## src/rtl/gray_counter.sv

```systemverilog
// -----------------------------------------------------------------------------
// gray_counter
//   Registered up/down counter that presents its index both in binary and in
//   standard reflected Gray code. Typical use is generating read/write pointers
//   for clock-domain-crossing FIFOs, where the Gray output must change at most
//   one bit per count step.
//
//   Parameters
//     DATA_WIDTH  counter width (>= 2); the count wraps modulo 2**DATA_WIDTH
//
//   Ports
//     clk       rising-edge clock for all state
//     resetn    asynchronous active-low reset; clears bin_out, gray_out, wrap
//     en        count enable, one step per cycle while high
//     dir       1 = count up, 0 = count down (only looked at when en is high)
//     load      synchronous load of load_bin; takes priority over en
//     load_bin  binary index to load
//     bin_out   current index, binary, registered
//     gray_out  current index, Gray coded, registered
//     wrap      one-cycle registered pulse when the count rolls over
// -----------------------------------------------------------------------------
module gray_counter #(
  parameter int DATA_WIDTH = 16
) (
  input  logic                  clk,
  input  logic                  resetn,
  input  logic                  en,
  input  logic                  dir,
  input  logic                  load,
  input  logic [DATA_WIDTH-1:0] load_bin,
  output logic [DATA_WIDTH-1:0] bin_out,
  output logic [DATA_WIDTH-1:0] gray_out,
  output logic                  wrap
);

  if (DATA_WIDTH < 2) begin : g_bad_width
    $error("gray_counter: DATA_WIDTH must be at least 2");
  end

  logic [DATA_WIDTH-1:0] bin_reg;
  logic [DATA_WIDTH-1:0] bin_next;
  logic [DATA_WIDTH-1:0] gray_reg;
  logic [DATA_WIDTH-1:0] gray_next;
  logic                  wrap_reg;
  logic                  wrap_next;

  // Next-state selection: load beats en, en beats hold. A rollover is
  // detected from the current value so wrap lines up with the wrapped output.
  always_comb begin
    bin_next  = bin_reg;
    wrap_next = 1'b0;
    if (load) begin
      bin_next = load_bin;
    end else if (en) begin
      if (dir) begin
        bin_next  = bin_reg + DATA_WIDTH'(1);
        wrap_next = (bin_reg == {DATA_WIDTH{1'b1}});
      end else begin
        bin_next  = bin_reg - DATA_WIDTH'(1);
        wrap_next = (bin_reg == {DATA_WIDTH{1'b0}});
      end
    end
  end

  // Gray is encoded from the next binary value and registered alongside it,
  // so gray_out comes straight off a flop and never glitches through logic.
  for (genvar gi = 0; gi < DATA_WIDTH - 1; gi++) begin : g_gray_enc
    assign gray_next[gi] = bin_next[gi] ^ bin_next[gi+1];
  end
  assign gray_next[DATA_WIDTH-1] = bin_next[DATA_WIDTH-1];

  always_ff @(posedge clk or negedge resetn) begin
    if (!resetn) begin
      bin_reg  <= '0;
      gray_reg <= '0;
      wrap_reg <= 1'b0;
    end else begin
      bin_reg  <= bin_next;
      gray_reg <= gray_next;
      wrap_reg <= wrap_next;
    end
  end

  assign bin_out  = bin_reg;
  assign gray_out = gray_reg;
  assign wrap     = wrap_reg;

endmodule
```

## config.mk

```make
export PLATFORM = asap7
export DESIGN_NAME = gray_counter
export DESIGN_NICKNAME = d
export VERILOG_FILES = /design/src/rtl/gray_counter.sv
export SDC_FILE = /design/constraint.sdc
export NUM_CORES = 1
export LEC_CHECK = 0
export BUFFER_PORTS_ARGS = -buffer_cell BUFx2_ASAP7_75t_R
export CAP_MARGIN = 20
export CORE_ASPECT_RATIO = 1.25
export CORE_MARGIN = 1.5
export CORE_UTILIZATION = 56
export CORNER = WC
export DETAILED_ROUTE_END_ITERATION = 10
export GPL_TIMING_DRIVEN = 1
export PLACE_DENSITY = 0.82
export SLEW_MARGIN = 5
export SYNTH_ARGS = -nofsm -noshare
export SYNTH_HDL_FRONTEND = slang
export SYNTH_SLANG_ARGS = --single-unit
```

## constraint.sdc

```tcl
# times in ps, capacitances in fF
create_clock -name clk -period 571 [get_ports clk]
set_clock_uncertainty 5 [all_clocks]
set_input_delay 85.65 -clock clk [delete_from_list [all_inputs] [get_ports clk]]
set_output_delay 85.65 -clock clk [all_outputs]
set_load 5 [all_outputs]
```

# ---- Yosys cells after proc, flatten, opt, wreduce, memory -nomap -nowiden
# Index checks and enable logic that the tools add are counted.
# Widths: inputs -> output; s select.
dict set report totals {
  reg_bits 33
  out_inout_bits 33
  wordCells 28
  inputBits 21
}
dict set report classes {
  n_reduce_logical 1
  add_sub_neg 2
  mux 6
  eq_ne 1
  n_bitwise 15
}
# cell n
set op_table {}
lappend op_table {{$mux 16} 3}
lappend op_table {{$add 16x1->16 const B} 1}
lappend op_table {{$eq 16x16->1 const B} 1}
lappend op_table {{$logic_not 16->1} 1}
lappend op_table {{$sub 16x1->16 const B} 1}
lappend op_table {{$xor 1x1->1} 15}
lappend op_table {{$mux 1} 3}

# ---- Depth between registers and ports, before layout
dict set report logic_depth {
  ltp_word 5
  ltp_mapped 9
}

# ---- Worst setup path before layout
# OpenSTA, ideal clock, no wires.
dict set report synth_timing {
  path_kind {register -> register}
  from {reg bin_reg[0] (netlist: bin_out[0])}
  to {reg gray_reg[9] (netlist: gray_out[9])}
  arrival_time_ps 503.5
  path_stages_with_launch 9
  setup_slack_ps 28.3
  path_buffers 0
  required_time_ps 531.8
  path_cell_list {DFFASRHQNx1 -> FAx1 -> INVx1 -> AO21x1 -> AO22x1 -> AO21x1 -> XNOR2x2 -> OA21x2 -> XOR2x2}
}
dict set report synth_between {
  elab_chain_len 5
  word_cells_on_any_way 6
}
# element line_no
set synth_rtl {}
lappend synth_rtl {{start: declaration} 40} ;# logic [DATA_WIDTH-1:0] bin_reg;
lappend synth_rtl {{start signal: assignment} 78} ;# bin_reg <= bin_next;
lappend synth_rtl {{$sub 16x1->16 / $add 16x1->16 (equally long branches)} {59, 56}}
lappend synth_rtl {{$mux 16 *} 55} ;# if (dir) begin
lappend synth_rtl {{$mux 16 *} 54} ;# end else if (en) begin
lappend synth_rtl {{$mux 16 *} 52} ;# if (load) begin
lappend synth_rtl {{$xor 1x1->1 *} 68} ;# assign gray_next[gi] = bin_next[gi] ^ bin_next[gi+1];
lappend synth_rtl {{net gray_next[9]} 43} ;# logic [DATA_WIDTH-1:0] gray_next;
lappend synth_rtl {{end signal: assignment} 79} ;# gray_reg <= gray_next;
lappend synth_rtl {{end: declaration} 42} ;# logic [DATA_WIDTH-1:0] gray_reg;
# Mark *: on every way through the listed nets, which the timed path passes. The rest lies on a longest branch.

# ---- Worst setup path after layout
# Ends and elaborated chain as after synthesis.

==> flow_summary.yaml <==
timing:
  finalCriticalPeriod_ps: 552
  setup-tns-final_ps: 0
  fin_ws_ps: 18.9
  maxSlewViolCount: 0
  timing.slew.headroom_pct: 34.6
  finalCritPeriodShare_pct: 96.7
  finalHoldViolCount: 0
  grt_setup_unrepaired: "no"
  setup_viol: 0
  worstMarginPinSlew_ps: 209
  max_freq_mhz: 1810
critical_path:
  critPathLaunchType: "flip-flop"
  path_buf_inv: 1
  cp_top_family: "compound AO/OA/AOI/OAI gates"
  slowest_delay_ps: 143
  cp_common_cell: "AO21x1"
  critPathKind: "flip-flop to flip-flop"
  crit_path_end_kind: "flip-flop"
  cp.arrival_ps: 596
  required_ps: 615
  cp_slowest_cell: "DFFASRHQNx1"
  crit_chain: "FAx1 -> INVx1 -> AO21x1 -> AO22x1 -> AO21x1 -> XNOR2x2 -> OA21x2 -> XOR2x2"
  crit_fanout: 8
pwr:
  total_power_mw: 0.177
  p_sw_mw: 0.0720
  max-vdd-ir-drop_uv: 1030
  combPwrFrac_pct: 45.3
  p_sw_share_pct: 40.6
  pwr-share-seq_pct: 37.3
  p_int_mw: 0.105
  p_per_area_mw_per_mm2: 4300
  power_frac_clock_pct: 17.4
  power.leakage_nw: 364
final_layout:
  layout-drive-gt1-share_pct: 37.5
  final_util_pct: 67.4
  nets: 362
  largest_reg_flops: 16
  antenna-diode-count: 0
  synthToLayoutAreaGrowth_pct: 17.0
  num-fill-cells: 354
route:
  routedLengthm2_um: 219
  wl_per_cell_um: 1.71
  route.m3.wl_um: 377
  wl_m4_um: 66
  finalWirelength_um: 694
  via_per_inst: 6.40
  antenna_left: 0
  drtIter0Drc: 63
  drc: 0
  drt-pass1-iter-count: 3
  dr_total_vias: 2592
clocking:
  cts_buffer_depth: 2
  insertion_delay_ps: 76
  ctsResizeCount: 0
  clkTransAtPathRegs_ps: 44
  hold_buffers: 0
  cts_buffers: 5
  clockRootBuffer: "BUFx2"
  cts_sinks: 32
  post-cts-setup-buffer-count: 0
  cts_tree: "built"
  htree_levels: 2
synthesis:
  ys_warn_count: 1
  synthesis.area_sq_um: 35.2
  synth_cells: 269
  ys_ff_latch: 32
  yosysUniqueCellTypes: 35
  synth-seq-area-share_pct: 34.4
  syn_avg_cell_area_sq_um: 0.131
  synthArstFlopShare_pct: 100
  synth_ff_type: "DFFASRHQNx1"
floorplan:
  die_w_um: 10.1
  die_area_sq_um: 120
  initial_core_util_pct: 57.6
  io_pins: 54
  core_area_sq_um: 61.1
  num_rows: 32
  die_y_um: 11.9
placement:
  portBuffers: 53
  place_congestion: 0.541
  hpwl_um: 543
  place_ws_ps: 32.8
outcome:
  status: "completed"
job:
  max-cap-violations: 0
grt:
  grt_overflow: 0
  grtUsageTotal_pct: 7.11
  grt_pass1_wl_um: 1080
  grt_pass1_vias: 2323
  grt_start_max_net_pins: 33
hold_path:
  hold_path_class: "input port to asynchronous set/reset pin"
## synth_stat cells, drive strengths merged (2+ instances only)
| cell | count | share of area (%) |
|---|---|---|
| XOR2 | 8 | 3.7 |
| AOI21 | 4 | 1.3 |
| AND2 | 10 | 2.5 |
| OA211 | 3 | 0.99 |
| AOI221 | 2 | 1.2 |
| AND4 | 14 | 4.1 |
| INV | 47 | 5.9 |
| AO221 | 3 | 1.2 |
| OR3 | 3 | 0.75 |
| BUF | 27 | 6.5 |
| NOR2 | 3 | 0.75 |
| XNOR2 | 23 | 11 |
| OAI21 | 3 | 0.99 |
| AND5 | 6 | 2.0 |
| OR4 | 5 | 1.4 |
| AND3 | 10 | 2.5 |
| AO21 | 14 | 3.5 |
| OR2 | 3 | 0.75 |
| OR5 | 5 | 1.7 |
| OA21 | 19 | 5.5 |
| DFFASRHQN | 32 | 34 |
| NAND2 | 18 | 4.5 |
## area by class of cell
class | instances | area (sq um) | area share, %
Inverter | 47 | 2.08 | 5.06
Tie cell | 32 | 1.40 | 3.40
Sequential cell | 32 | 12.1 | 29.4
Clock buffer | 8 | 0.685 | 1.66
Tap cell | 64 | 1.87 | 4.53
Multi-Input combinational cell | 162 | 18.7 | 45.3
Timing Repair Buffer | 60 | 4.37 | 10.6
## routing by layer
metal	up-vias	global-route usage, %	share of wire [%]
M7	-	0	0
M2	1403	13.5	32
M6	0	0	0
M5	2	2.15	4.5
M3	168	16.1	54
M4	40	2.55	9.5
M1	979	-	-
## placed cells by master (no fill, tap or decap), drive strengths merged
cell / count
AO22: 1
OR2: 3
OR3: 3
AND2: 10
OAI21: 3
AND4: 14
NAND3: 1
AO21: 14
AOI211: 1
AO31: 1
OA21: 19
TIEHI: 32
XNOR2: 23
AO221: 3
NOR2: 3
NAND2: 18
INV: 47
OA211: 3
AOI221: 2
OR5: 5
FA: 1
BUF: 68
AND3: 10
AOI21: 4
XOR2: 8
DFFASRHQN: 32
OA22: 1
AND5: 6
OR4: 5
## worst reg2reg max path: cells and delay by family (launching register included)
kind                       cells  stage delay (ps)
DFF                            1              143
xor gates and xnor gates       2               93
AOI/OAI and AO/OA              4              183
buffers and inverters          1               34
adders and majority gates      1               67
## stage by stage
step	hold WS [ps]	instances	cell area, sq um
after global routing	38.1	405	41.2
after detailed placement	131	397	40.5
after CTS	38.9	405	41.2
after floorplan	52.4	300	36.6
after global placement	130	397	40.5
final	35.4	405	41.2
## path summary, 6_finish.rpt
check / from / to / slack (ps) / cells after the start
setup / recovery: bin_out[0] / gray_out[9] / 19 / 8
hold / removal: resetn / gray_out[13] / 35 / 1
setup reg to reg: bin_out[0] / gray_out[9] / 19 / 8
hold reg to reg: bin_out[14] / bin_out[14] / 153 / 3
max in group asynchronous: resetn / gray_out[3] / 476 / 1
min in group clk: load_bin[15] / bin_out[15] / 48 / 2
## power groups by stage
stage               clock network (mW)  logic (mW)  registers [mW]
finish                          0.0308      0.0803          0.0660
global route                    0.0327      0.0837          0.0667
CTS                             0.0311      0.0808          0.0658
detailed placement                   0      0.0805          0.0671
global placement                     0      0.0799          0.0669
floorplan                            0      0.0699          0.0626
## cell families (layout without fill, tap and decap cells)
family	Yosys count	count (layout)	synth area share, %
compound gates	52	52	16.6
buf+inv	74	115	12.4
fa+ha+maj	1	1	0.579
simple gates	78	78	21.3
other cells	1	32	0.124
flops	32	32	34.4
xor+xnor	31	31	14.5
Power figures use the tool's default switching activity.
